### config.mk
export PLATFORM = ihp-sg13g2
export DESIGN_NAME = enokida_trace_buffer
export DESIGN_NICKNAME = d
export VERILOG_FILES = /design/src/rtl/enokida_trace_pkg.sv /design/src/rtl/enokida_trace_fifo_mem.sv /design/src/rtl/enokida_trace_buffer.sv
export SDC_FILE = /design/constraint.sdc
export NUM_CORES = 1
export LEC_CHECK = 0
export BUFFER_PORTS_ARGS = -buffer_cell sg13g2_buf_2
export CAP_MARGIN = 20
export CORE_MARGIN = 20
export CORE_UTILIZATION = 45
export DETAILED_ROUTE_END_ITERATION = 10
export PLACE_DENSITY = 0.61
export SYNTH_ARGS = -nofsm -noshare
export SYNTH_HDL_FRONTEND = slang
export SYNTH_HIERARCHICAL = 1
export SYNTH_SLANG_ARGS = --single-unit
export TNS_END_PERCENT = 5
### constraint.sdc
create_clock -name clk -period 2.6 [get_ports clk]
set_clock_uncertainty 0.15 [all_clocks]
set_input_delay 0.13 -clock clk [delete_from_list [all_inputs] [get_ports clk]]
set_output_delay 0.13 -clock clk [all_outputs]
set_load 0.02 [all_outputs]
### src/rtl/enokida_trace_pkg.sv
// enokida_trace_pkg: shared record width, memory-flag bit position and capture state encoding
package enokida_trace_pkg;
  localparam int TRACE_WIDTH  = 160;
  localparam int MEM_FLAG_BIT = 159;
  typedef enum logic [1:0] {DISABLED, CAPTURE, OVERFLOW} state_t;
endpackage

### src/rtl/enokida_trace_fifo_mem.sv
// enokida_trace_fifo_mem: DEPTH x WIDTH register array, one sync write port, one async read port
//   clk              clock
//   wr_en/addr/data  write port, written on rising edge
//   rd_addr/rd_data  combinational read port
module enokida_trace_fifo_mem #(
  parameter int WIDTH = enokida_trace_pkg::TRACE_WIDTH,
  parameter int DEPTH = 8
) (
  input  logic                     clk,
  input  logic                     wr_en,
  input  logic [$clog2(DEPTH)-1:0] wr_addr,
  input  logic [WIDTH-1:0]         wr_data,
  input  logic [$clog2(DEPTH)-1:0] rd_addr,
  output logic [WIDTH-1:0]         rd_data
);
  logic [WIDTH-1:0] mem [DEPTH];
  always_ff @(posedge clk)
    if (wr_en) mem[wr_addr] <= wr_data;
  assign rd_data = mem[rd_addr];
endmodule

### src/rtl/enokida_trace_buffer.sv
// enokida_trace_buffer: filters tracer records into a FWFT FIFO feeding the trace-assisted cache
//   clk, rst_n                   clock, async active-low reset
//   cfg_enable_i                 capture enable
//   tracer_valid_i/data_i        incoming trace record
//   trace_pop_i                  consume head record
//   trace_in/trace_ready         head record (0 when empty) and non-empty flag
//   trace_capture_enable         registered cfg_enable_i
//   lock                         overflow indication
//   occupancy_o, dropped_count_o entries held, saturating count of records lost to overflow
module enokida_trace_buffer #(
  parameter int TRACE_WIDTH = enokida_trace_pkg::TRACE_WIDTH,
  parameter int DEPTH       = 8,
  parameter int FILTER_MEM  = 1
) (
  input  logic                     clk,
  input  logic                     rst_n,
  input  logic                     cfg_enable_i,
  input  logic                     tracer_valid_i,
  input  logic [TRACE_WIDTH-1:0]   tracer_data_i,
  input  logic                     trace_pop_i,
  output logic [TRACE_WIDTH-1:0]   trace_in,
  output logic                     trace_ready,
  output logic                     trace_capture_enable,
  output logic                     lock,
  output logic [$clog2(DEPTH):0]   occupancy_o,
  output logic [31:0]              dropped_count_o
);
  import enokida_trace_pkg::*;
  localparam int AW = $clog2(DEPTH);
  state_t state, state_nxt;
  logic [AW:0] wr_ptr, rd_ptr, occ_nxt;
  logic [TRACE_WIDTH-1:0] rd_data;
  logic push, pop, full, wr_en, drop;
  // pointers carry an extra MSB so wr-rd spans 0..DEPTH
  assign occupancy_o = wr_ptr - rd_ptr;
  assign trace_ready = occupancy_o != '0;
  assign trace_in    = trace_ready ? rd_data : '0;
  always_comb begin
    push    = tracer_valid_i && state != DISABLED && (FILTER_MEM == 0 || tracer_data_i[MEM_FLAG_BIT]);
    pop     = trace_pop_i && trace_ready;
    full    = occupancy_o == (AW+1)'(DEPTH);
    wr_en   = push && state == CAPTURE && (!full || pop);
    // once locked, every offered record is lost until the buffer drains
    drop    = push && (state == OVERFLOW || (full && !pop));
    occ_nxt = occupancy_o + (AW+1)'(wr_en) - (AW+1)'(pop);
  end
  always_ff @(posedge clk or negedge rst_n)
    if (!rst_n) state <= DISABLED;
    else state <= state_nxt;
  always_comb begin
    state_nxt = (state == DISABLED) ? (cfg_enable_i ? CAPTURE : DISABLED)
              : (state == CAPTURE)  ? (drop ? OVERFLOW : cfg_enable_i ? CAPTURE : DISABLED)
              : (occ_nxt == '0)     ? (cfg_enable_i ? CAPTURE : DISABLED)
              : OVERFLOW;
  end
  always_comb begin
    lock = state == OVERFLOW;
  end
  always_ff @(posedge clk or negedge rst_n)
    if (!rst_n) begin
      wr_ptr               <= '0;
      rd_ptr               <= '0;
      dropped_count_o      <= '0;
      trace_capture_enable <= 1'b0;
    end else begin
      wr_ptr               <= wr_ptr + (AW+1)'(wr_en);
      rd_ptr               <= rd_ptr + (AW+1)'(pop);
      trace_capture_enable <= cfg_enable_i;
      if (drop && dropped_count_o != '1) dropped_count_o <= dropped_count_o + 32'd1;
    end
  enokida_trace_fifo_mem #(.WIDTH(TRACE_WIDTH), .DEPTH(DEPTH)) u_mem (
    .clk     (clk),
    .wr_en   (wr_en),
    .wr_addr (wr_ptr[AW-1:0]),
    .wr_data (tracer_data_i),
    .rd_addr (rd_ptr[AW-1:0]),
    .rd_data (rd_data)
  );
endmodule
; Word level (Yosys, flattened, before mapping)
; Memories as Yosys holds them, arrays and structs flattened.
; Index checks and enable logic that the tools add are counted.
; Widths: inputs -> output; s select.
[op_classes]
n_eq_ne = 4
muxes = 8
n_reduce_logical = 16
addsub = 6
[op_table]
columns = cell, n
row1 = $mux 160, 1
row2 = $add 32x1->32 const B, 1
row3 = $ne 32x32->1 const B, 1
row4 = $add 4x1->4, 3
row5 = $logic_and 1x1->1, 8
row6 = $mux 2, 4
row7 = $eq 4x4->1 const B, 1
row8 = $logic_not 4->1, 1
row9 = $reduce_bool 4->1, 1
row10 = $sub 4x1->4, 1
row11 = $sub 4x4->4, 1
row12 = $mux 1, 3
row13 = $eq 2x1->1 const B, 1
row14 = $eq 2x2->1 const B, 1
row15 = $logic_not 1->1, 2
row16 = $logic_not 2->1, 1
row17 = $logic_or 1x1->1, 2
row18 = $reduce_bool 2->1, 1
[totals]
n_memories = 1
regBits = 43
output_inout_bits = 199
ram_bits = 1280
inputBits = 165
elab_cells = 40
[memory_table]
columns = name, depth, word_bits, read_ports, rd_clocked_by_memory_dff, write_ports, line_no
row1 = u_mem.mem, 8, 160, 1, 0, 1, enokida_trace_fifo_mem.sv:16  ; logic [WIDTH-1:0] mem [DEPTH];

; Logic depth before layout (Yosys ltp)
; Gate-level depths: netlist of run 1.
[logic_depth]
ltp_word = 11
depth_mapped = 12
ltp_nobuf = 8

; By module
; Netlist of run 1, hierarchy kept.
[modules_own_cells]
columns = mod, n_inst, area_per_inst_um2, seq_area_each_um2, cells_per_inst
row1 = enokida_trace_fifo_mem, 1, 108992.8, 62705.7, 3462
row2 = enokida_trace_buffer, 1, 5962.0, 2106.5, 433

; Worst setup path after synthesis of run 1
; No wires, ideal clock.
[synth_timing]
path_type = reg2reg
startpoint = register wr_ptr[1]
endpoint = memory u_mem/mem[0][0] (netlist bit)
stages_incl_launch_ff = 12
t_arrival_ns = 1.599
path_buffers = 4
synth_period_minus_slack_ns = 1.871
setup_ns = 0.122
setup_slack_ns = 0.729
t_required_ns = 2.328
cell_sequence = dfrbpq_1 buf_8 xnor2_1 nand4_1 o21ai_1 inv_1 nand2b_2 nand2b_1 buf_4 buf_16 buf_16 mux2_1
[synth_via]
elab_chain_cells = 7
elab_cells_between_ends = 9
cone_classes = add/sub: 1 / eq/ne: 1 / mux: 2 / reduce/logical: 5
[synth_rtl]
columns = element, line_no
row1 = start: declaration, enokida_trace_buffer.sv:31  ; logic [AW:0] wr_ptr, rd_ptr, occ_nxt;
row2 = start signal: assignment, enokida_trace_buffer.sv:66  ; wr_ptr <= wr_ptr + (AW+1)'(wr_en);
row3 = $sub 4x4->4 (*), enokida_trace_buffer.sv:35  ; assign occupancy_o = wr_ptr - rd_ptr;
row4 = $eq 4x4->1 or $reduce_bool 4->1 (tied branches), "enokida_trace_buffer.sv:41, enokida_trace_buffer.sv:36"
row5 = $logic_not 1->1 or $logic_and 1x1->1 (tied branches), "enokida_trace_buffer.sv:42, enokida_trace_buffer.sv:40"
row6 = $logic_or 1x1->1 (*), enokida_trace_buffer.sv:42  ; wr_en = push && state == CAPTURE && (!full || pop);
row7 = $logic_and 1x1->1 (*), enokida_trace_buffer.sv:42
row8 = net wr_en, enokida_trace_buffer.sv:33  ; logic push, pop, full, wr_en, drop;
row9 = $mux 1 (*), enokida_trace_fifo_mem.sv:18  ; if (wr_en) mem[wr_addr] <= wr_data;
row10 = $mux 1 (implied by the code) (*), enokida_trace_fifo_mem.sv:18
row11 = end: declaration, enokida_trace_fifo_mem.sv:16
; The timed path passes the listed nets; every way through them passes the cells marked *.

; Worst setup path in the final report of run 1
[layout_timing]
startpoint = register rd_ptr[2]
endpoint = output trace_in[124]
[layout_via]
elab_cells_between_ends = 4
cone_classes = add/sub: 1 / mux: 1 / reduce/logical: 1 / memory: 1
[layout_lines]
columns = element, line_no
row1 = start: declaration, enokida_trace_buffer.sv:31
row2 = start signal: assignment, enokida_trace_buffer.sv:67  ; rd_ptr <= rd_ptr + (AW+1)'(pop);
row3 = $mem_v2 8x160, n/a
row4 = net rd_data[124], enokida_trace_buffer.sv:32  ; logic [TRACE_WIDTH-1:0] rd_data;
row5 = $mux 160, enokida_trace_buffer.sv:37  ; assign trace_in = trace_ready ? rd_data : '0;
row6 = end: declaration, enokida_trace_buffer.sv:21  ; output logic [TRACE_WIDTH-1:0] trace_in,
; The timed path passes the listed nets, and every way through them passes these cells.

==> results of run 1 <==
[power by group]
part | internal (mW) | switching (mW)
clock network | 12.4 | 6.26
logic | 12.5 | 7.93
registers | 36.8 | 2.25
[logic make-up after synthesis]
| group | after synthesis | synth area share (%) |
|---|---|---|
| AO/OA/AOI/OAI | 21 | 0.175 |
| XOR/XNOR | 46 | 0.581 |
| buffers and inverters | 453 | 7.19 |
| flip-flops | 1323 | 56.4 |
| multiplexers | 1763 | 33.4 |
| other | 1 | 0.00631 |
| AND/OR/NAND/NOR | 288 | 2.29 |
[Yosys cell counts, drive strengths merged]
cell,number,area share [%]
xor2,12,0.15
nand4,19,0.18
tiehi,1,0.0063
or2,6,0.049
nor2b,4,0.032
a22oi,3,0.028
nand3b,2,0.022
nand3,18,0.14
nand2,18,0.12
o21ai,11,0.087
xnor2,34,0.43
a21oi,6,0.047
nor2,22,0.15
mux4,320,11
and2,163,1.3
a221oi,1,0.013
buf,438,7.1
mux2,1443,23
inv,15,0.071
or4,1,0.013
and3,3,0.033
dfrbpq,1323,56
nand2b,12,0.099
nor4,6,0.057
nor3,14,0.11
[flip-flops by register name, indices dropped and copies added (netlist names)]
register              cells
rd_ptr                    4
state                     2
dropped_count_o          32
u_mem/mem              1280
wr_ptr                    4
trace_capture_enable      1
[final timing paths]
check | start | end | slack (ns) | cells past startpoint
min in group asynchronous | rst_n | trace_capture_enable | 0.17 | 2
max in group asynchronous | rst_n | wr_ptr[0] | 1.56 | 4
max reg2reg | rd_ptr[0] | u_mem/mem[2][103] | 0.26 | 11
min reg2reg | dropped_count_o[31] | dropped_count_o[31] | 0.14 | 1
max | rd_ptr[2] | trace_in[124] | 0.25 | 8
min | dropped_count_o[31] | dropped_count_o[31] | 0.14 | 1
[area by class of cell]
class,instances,area [um^2]
Timing Repair Buffer,961,10200
Inverter,15,81.6
Sequential cell,1323,64800
Tie cell,1280,9290
Multi-Input combinational cell,2118,41900
Fill cell,12800,118000
Clock buffer,222,10100
[layout by cell type (no fill, tap or decap), drive strengths merged, types with 2 or more instances in the layout]
cell type       n
inv            15
mux4          320
a22oi           3
xnor2          34
dlygate4sd3   166
nand2b         12
or2             6
nor2b           4
tiehi        1280
nand4          19
xor2           12
a21oi           6
o21ai          11
nor4            6
nand2          18
nor3           14
and2          163
mux2         1443
buf          1017
and3            3
nand3b          2
nand3          18
nor2           22
dfrbpq       1323
[through the flow]
| stage | cell area (um^2) | cells | util, % |
|---|---|---|---|
| after floorplan | 124000 | 5174 | - |
| after global placement | 123000 | 5530 | 48.5 |
| after detailed placement | 123000 | 5530 | 48.5 |
| after CTS | 136000 | 5918 | 53.6 |
| after global routing | 136000 | 5919 | 53.7 |
| final | 136000 | 5919 | 53.7 |
[worst max-delay path, cell delays in order, from the launching register on]
cell      delay [ns]
dfrbpq_1        0.27
buf_4           0.18
buf_1           0.17
buf_2           0.19
buf_4           0.21
mux4_1          0.30
mux2_1          0.14
and2_1          0.08
buf_2           0.10
[timing repair]
item / in CTS / in global routing
endpoints found under the hold margin: 1312 / 0
setup endpoints to repair: 109 / 126
gates resized for setup: 68 / 42
pin swaps: 0 / 0
hold buffers: 166 / 0
setup buffers: 0 / 1
[per-layer routing]
layer / up-vias / track usage (%)
Metal1: 18300 / -
Metal2: 15500 / 19.4
Metal3: 126 / 15.7
Metal4: 6 / 0.0207
Metal5: - / 0
==> run summary, run 1 <==
fmax - 0.425 GHz
DRT Wirelength - 204000 um
GRT overflow - 0
Detailed Place HPWL - 150000 um
Clock Latency Late Sink - 0.43 ns
Metal4 routed WL - 742 um
first-pass GRT wire length - 304000 um
gpl congestion - 0.503
CTS max path bufs - 4
Initial Utilization - 45.3%
Via density - 5.74
P per Cell Area - 573 nW/um^2
Max Cap Viol - 0
IO Pins - 364
P&R area growth vs syn - 18.6%
Min-Delay Path Class - register to register
worst path required time - 2.32 ns
Place WS - 0.181 ns
measured slew at the worst slew-check pin - 0.597 ns
Crit. End Element - output port
CTS tree - done
WL/cell - 34.4 um
crit path max fanout - 8
Worst VDD drop - 8270 uV
# rows - 133
Die ar. - 297000 um^2
register bit total from synthesis - 1323
hold slack - 0.140 ns
largest net degree at the start of global routing - 17
Leak Pwr - 8380 nW
CTS Sinks - 1323
initial antenna violation count - 1
Initial DRC Count - 1088
DR top layer - Metal5
fin crit period - 2.35 ns
failing checks - max-fanout violations
setup TNS - 0 ns
wire length on Metal2 - 103000 um
Final Setup Violations - 0
Clock transition at path regs - 0.03 ns
DRC viols - 0
GRT Overall Usage - 8.70%
post-synthesis cell area - 115000 um^2
endpoints failing hold - 0
Startpoint Class - register
Core Box Area - 254000 um^2
WS Path Type - register to output port
RSZ-0062 raised after global routing - yes
Final Power - 78.2 mW
Final ANT Viol Nets - 0
n_taps - 0
Layout Nets - 6079
TritonRoute pass-1 iters - 4
Root Buffer - buf_16
outcome - finished with violations
ANT cells - 0
Avg Inst Size Synth - 29.5 um^2
overall die width - 545 um
final worst slack - 0.248 ns
synthesis warning total - 4
number of global-route vias before repair - 39000
Critical Path AT - 2.07 ns
sequential area share after synthesis - 56.4%
DR WL Metal3 - 100000 um
die height - 545 um
Syn Inst Count - 3895
via count - 34000
H-tree depth - 5
port bufs - 363
synth unique cells - 34
Slew Limit Fails - 0
max-fanout violation count - 1
share of cells above drive strength 1 - 13.8%
Max-slew headroom - 76.2%
post-route clock period utilization - 90.4%
TritonCTS buffer count - 215
No activity file was read; power rests on OpenSTA's default activity.
==> inputs of run 2 (changes only) <==
- PLACE_DENSITY: 0.61 -> not set
- PLACE_DENSITY_LB_ADDON: not set -> 0.25
- SYNTH_HIERARCHICAL: 1 -> not set
==> run summary, run 2 <==
Worst VDD drop - 13800 uV (+67%)
Min-Delay Path Class - register to register
Metal4 routed WL - 1210 um (+62%)
n_taps - 0 (unchanged)
worst path required time - 2.76 ns (+0.44 ns)
Clock Power Share - 23.1% (-0.8 points)
number of global-route vias before repair - 40200 (+3.0%)
Final Power - 80.9 mW (+3.5%)
fin crit period - 2.47 ns (+0.122 ns)
GRT overflow - 0 (unchanged)
port bufs - 363 (unchanged)
most common cell in the synthesized netlist - dfrbpq_1
Max-slew headroom - 80.2% (+4.0 points)
Detailed Place HPWL - 154000 um (+2.2%)
Die ar. - 296000 um^2 (-0.35%)
Avg Inst Size Synth - 28.2 um^2 (-4.5%)
CTS tree - done
synthesis warning total - 1 (-3)
Synth area leaders - dfrbpq_1, mux2_1, mux4_1
commonest non-fill, non-tap cell in the layout - dfrbpq_1
CTS max path bufs - 4 (unchanged)
cell taking the most area after synthesis - dfrbpq_1
DRT Wirelength - 208000 um (+2.2%)
Flop pwr share - 50.8% (+0.9 points)
GRT Overall Usage - 8.90% (+0.20 points)
post-synthesis cell area - 115000 um^2 (-0.38%)
fmax - 0.404 GHz (-4.9%)
TritonRoute pass-1 iters - 5 (+1)
Clock Latency Late Sink - 0.43 ns (about the same)
Placed Area - 122000 um^2 (-0.66%)
Syn Inst Count - 4065 (+4.4%)
top flop regs - u_mem.mem x1280, dropped_count_o x32
DRC viols - 0 (unchanged)
most flop-heavy register - u_mem.mem
crit path max fanout - 8 (unchanged)
die height - 544 um (-0.18%)
first-pass GRT wire length - 312000 um (+2.6%)
Final Core Density - 54.0% (+0.27 points)
CTS Sinks - 1323 (unchanged)
WS Path Type - primary input to register
post-route clock period utilization - 95.2% (+4.7 points)
Place WS - -0.0488 ns (-0.230 ns)
register bit total from synthesis - 1323 (unchanged)
ANT cells - 0 (unchanged)
Max Cap Viol - 0 (unchanged)
max FFs per register - 1280 (unchanged)
largest net degree at the start of global routing - 17 (unchanged)
Leak Pwr - 8280 nW (-1.3%)
initial antenna violation count - 0 (-1)
sequential area share after synthesis - 56.6% (+0.21 points)
Startpoint Class - primary input
Via density - 5.78 (+0.73%)
# rows - 132 (-0.75%)
Critical Path AT - 2.63 ns (+0.56 ns)
Cell Int Power - 63.1 mW (+2.3%)
TritonCTS buffer count - 215 (unchanged)
Slew Limit Fails - 0 (unchanged)
register area - 64800 um^2 (about the same)
Final Setup Violations - 0 (unchanged)
fillers - 12600 (-1.3%)
WL/cell - 34.2 um (-0.67%)
synth unique cells - 34 (unchanged)
endpoints failing hold - 0 (unchanged)
Post-synth top flop - dfrbpq_1
Final Instance Area - 136000 um^2 (-0.44%)
measured slew at the worst slew-check pin - 0.496 ns (-0.101 ns)
Final ANT Viol Nets - 0 (unchanged)
IO Pins - 364 (unchanged)
Initial DRC Count - 1134 (+4.2%)
commonest cells in the netlist - dfrbpq_1, mux2_1, nand2_1
failing checks - max-fanout violations
share of cells above drive strength 1 - 13.5% (-0.25 points)
Root Buffer - buf_16
max-fanout violation count - 1 (unchanged)
Crit. End Element - register
overall die width - 544 um (-0.18%)
wire length on Metal2 - 107000 um (+4.0%)
most frequent cells in the layout - dfrbpq_1, tiehi, mux2_1
outcome - finished with violations
Initial Utilization - 45.5% (+0.26 points)
gpl congestion - 0.508 (+0.93%)
multi-input logic area - 41200 um^2 (-1.6%)
net switching power - 17.7 mW (+7.8%)
Clock transition at path regs - 0.02 ns (about the same)
via count - 35200 (+3.6%)
hold slack - 0.134 ns (-0.00606 ns)
P per Cell Area - 596 nW/um^2 (+3.9%)
power share of the combinational group - 26.1% (about the same)
H-tree depth - 5 (unchanged)
Core Box Area - 251000 um^2 (-0.94%)
final worst slack - 0.126 ns (-0.122 ns)
P&R area growth vs syn - 18.5% (about the same)
DR top layer - Metal4
share of the synthesized area in the top cell type - 56.6% (+0.21 points)
DR WL Metal3 - 100000 um (-0.14%)
Layout Nets - 6247 (+2.8%)
Sw Ratio - 21.9% (+0.89 points)
==> run 2: metrics by stage <==
stage	std cells	setup TNS (ns)
after floorplan	5344	0
after global placement	5694	-0.00775
after detailed placement	5694	-0.0816
after CTS	6084	0
after global routing	6087	-0.207
final	6087	0
==> run 2: path summary, 6_finish.rpt <==
check	from	to	slack [ns]	depth (start not counted)
min in group asynchronous	rst_n	dropped_count_o[5]	0.48	3
max in group asynchronous	rst_n	wr_ptr[3]	1.24	5
max	tracer_valid_i	u_mem.mem[7][56]	0.13	11
min reg2reg	u_mem.mem[4][159]	u_mem.mem[4][159]	0.13	1
max reg2reg	state[0]	u_mem.mem[7][56]	0.15	9
min	u_mem.mem[4][159]	u_mem.mem[4][159]	0.13	1
==> run 2: cells by family (layout without fill, tap and decap cells) <==
| kind of cell | Yosys count | in the layout | share of synthesized area [%] |
|---|---|---|---|
| simple gates | 437 | 437 | 3.03 |
| mux | 1593 | 1593 | 30.8 |
| buf+inv | 490 | 1233 | 7.58 |
| other cells | 1 | 1280 | 0.00634 |
| compound gates | 179 | 179 | 1.44 |
| xor+xnor | 42 | 42 | 0.532 |
| flops | 1323 | 1323 | 56.6 |
==> run 2: power groups by stage <==
stage / combinational (mW) / sequential, mW / clock, mW
after floorplan: 16.1 / 40.2 / 0
after global routing: 22.7 / 41.7 / 19.6
final: 21.1 / 41.1 / 18.7
after global placement: 20.6 / 41.2 / 0
after CTS: 21.2 / 41.1 / 18.8
after detailed placement: 20.8 / 41.4 / 0
==> run 2: per-layer routing <==
layer,GRT usage (%),vias to the layer above
Metal2,20.2,16200
Metal3,15.7,197
Metal4,0.0194,0
Metal5,0,-
Metal1,-,18800
==> run 2: cell type report <==
type | count | share of cell area, %
multi-input cells | 2251 | 30.3
repair buffers | 1001 | 7.59
flip-flops and latches | 1323 | 47.8
inverters | 10 | 0.0441
tie cells | 1280 | 6.84
clock buffers | 222 | 7.42
==> run 2: worst max-delay path, stage by stage <==
cell and delay [ns]:
dlygate4sd3_1 0.39, buf_2 0.10, nand3_1 0.09, dlygate4sd3_1 0.42, nand2b_1 0.13, a21o_1 0.22
nor3_1 0.22, buf_2 0.23, buf_2 0.24, buf_1 0.24, mux2_1 0.21
==> run 2: repair_timing <==
| item | in CTS | in global routing |
|---|---|---|
| hold buffers | 168 | 1 |
| setup buffers | 0 | 2 |
| pin swaps | 2 | 2 |
| setup endpoints to repair | 161 | 154 |
| hold endpoints to repair | 1301 | 4 |
| gates resized for setup | 74 | 68 |
| cloned | 0 | 0 |
==> inputs of run 3 (changes only) <==
- SYNTH_HIERARCHICAL: not set -> 1
==> run summary, run 3 (same netlist as run 1, synthesis figures left out) <==
Leak Pwr - 8400 nW (+1.5%)
via count - 33900 (-3.6%)
Min-Delay Path Class - register to register
port bufs - 363 (unchanged)
gpl congestion - 0.499 (-1.8%)
post-route clock period utilization - 90.9% (-4.2 points)
Final Setup Violations - 0 (unchanged)
ANT cells - 0 (unchanged)
Critical Path AT - 2.08 ns (-0.55 ns)
measured slew at the worst slew-check pin - 0.494 ns (-0.00265 ns)
Final ANT Viol Nets - 0 (unchanged)
die height - 545 um (+0.18%)
worst path required time - 2.32 ns (-0.44 ns)
Slew Limit Fails - 0 (unchanged)
Layout Nets - 6094 (-2.4%)
Via density - 5.72 (-1.1%)
setup TNS - 0 ns (unchanged)
P&R area growth vs syn - 18.7%
Die ar. - 297000 um^2 (+0.35%)
most frequent cells in the layout - mux2_1, dfrbpq_1, tiehi
H-tree depth - 5 (unchanged)
most flop-heavy register - u_mem/mem
overall die width - 545 um (+0.18%)
Max-slew headroom - 80.3% (+0.11 points)
Worst VDD drop - 11600 uV (-16%)
endpoints failing hold - 0 (unchanged)
DR WL Metal3 - 98300 um (-1.6%)
max FFs per register - 1280 (unchanged)
Startpoint Class - register
max-fanout violation count - 1 (unchanged)
CTS Sinks - 1323 (unchanged)
placed cells - 5544 (-2.6%)
outcome - finished with violations
fmax - 0.423 GHz (+4.6%)
TritonRoute pass-1 iters - 4 (-1)
share of cells above drive strength 1 - 13.8% (+0.28 points)
Clock Latency Late Sink - 0.44 ns (about the same)
non-filler instance count after layout - 5934 (-2.5%)
CTS tree - done
WS Path Type - register to output port
Initial DRC Count - 1091 (-3.8%)
RSZ-0062 raised after global routing - yes
DRT Wirelength - 203000 um (-2.5%)
number of global-route vias before repair - 39000 (-2.9%)
Clock transition at path regs - 0.02 ns (about the same)
wire length on Metal2 - 104000 um (-2.6%)
CTS max path bufs - 4 (unchanged)
IO Pins - 364 (unchanged)
Initial Utilization - 45.3% (-0.26 points)
Metal4 routed WL - 529 um (-56%)
Max Cap Viol - 0 (unchanged)
WL/cell - 34.2 um (about the same)
first-pass GRT wire length - 303000 um (-3.1%)
TritonCTS buffer count - 215 (unchanged)
failing checks - max-fanout violations
Core Box Area - 254000 um^2 (+0.95%)
n_taps - 0 (unchanged)
Detailed Place HPWL - 149000 um (-2.8%)
largest net degree at the start of global routing - 17 (unchanged)
Crit. End Element - output port
# rows - 133 (+0.76%)
Root Buffer - buf_16
DRC viols - 0 (unchanged)
crit path max fanout - 8 (unchanged)
top flop regs - u_mem/mem x1280, dropped_count_o x32
GRT overflow - 0 (unchanged)
fin crit period - 2.36 ns (-0.110 ns)
initial antenna violation count - 0 (unchanged)
P per Cell Area - 573 nW/um^2 (-3.8%)
commonest non-fill, non-tap cell in the layout - mux2_1
Final Core Density - 53.7% (-0.24 points)
GRT Overall Usage - 8.66% (-0.25 points)
## run 3: final cells by class
class	instances	area, um^2
clock buffers	222	10100
inverters	15	81.6
tie cells	1280	9290
multi-input cells	2118	41900
flip-flops and latches	1323	64800
fillers	12700	117000
repair buffers	976	10300
## run 3: critical path, cell delays in order (launching register included)
cell      delay [ns]
dfrbpq_1        0.30
buf_8           0.15
buf_2           0.14
buf_2           0.18
buf_2           0.18
buf_2           0.19
mux4_1          0.18
mux2_1          0.14
and2_1          0.08
buf_2           0.09
## run 3: through the flow
step | setup WS (ns) | total power, mW | area, um^2 | hold WS, ns
global route | -0.0112 | 81.1 | 136000 | 0.0268
CTS | 0.00303 | 78.6 | 136000 | 0.0112
detailed placement | 0.114 | 59.7 | 123000 | 0.116
floorplan | 0.729 | 54.9 | 124000 | 0.0122
global placement | 0.138 | 59.4 | 123000 | 0.111
finish | 0.236 | 78.2 | 136000 | 0.143
## run 3: timing repair
item	in CTS	in global routing
hold buffers	167	0
setup buffers	0	1
pin swaps	0	1
endpoints found under the setup margin	116	89
resized for setup	61	34
hold endpoints to repair	1315	0
## run 3: path summary, 6_finish.rpt
| check | startpoint | to | slack (ns) | cells past startpoint |
|---|---|---|---|---|
| worst max-delay path | rd_ptr[1] | trace_in[123] | 0.24 | 9 |
| worst min-delay path | dropped_count_o[5] | dropped_count_o[5] | 0.14 | 1 |
| worst max register to register | rd_ptr[1] | u_mem/mem[7][3] | 0.27 | 9 |
| worst min register to register | dropped_count_o[5] | dropped_count_o[5] | 0.14 | 1 |
| max in group asynchronous | rst_n | dropped_count_o[13] | 1.38 | 5 |
| min in group asynchronous | rst_n | state[1] | 0.16 | 2 |
## run 3: power breakdown
part,internal [mW],switching [mW]
Clock,12.4,6.22
Sequential,36.8,2.28
Combinational,12.5,7.96
Total,61.7,16.5
## run 3: metal layers
metal	share of wire, %	vias to the layer above	global-route usage (%)
Metal5	0	-	0
Metal4	0.26	0	0
Metal3	48	71	15.5
Metal2	51	15500	19.5
Metal1	-	18400	-
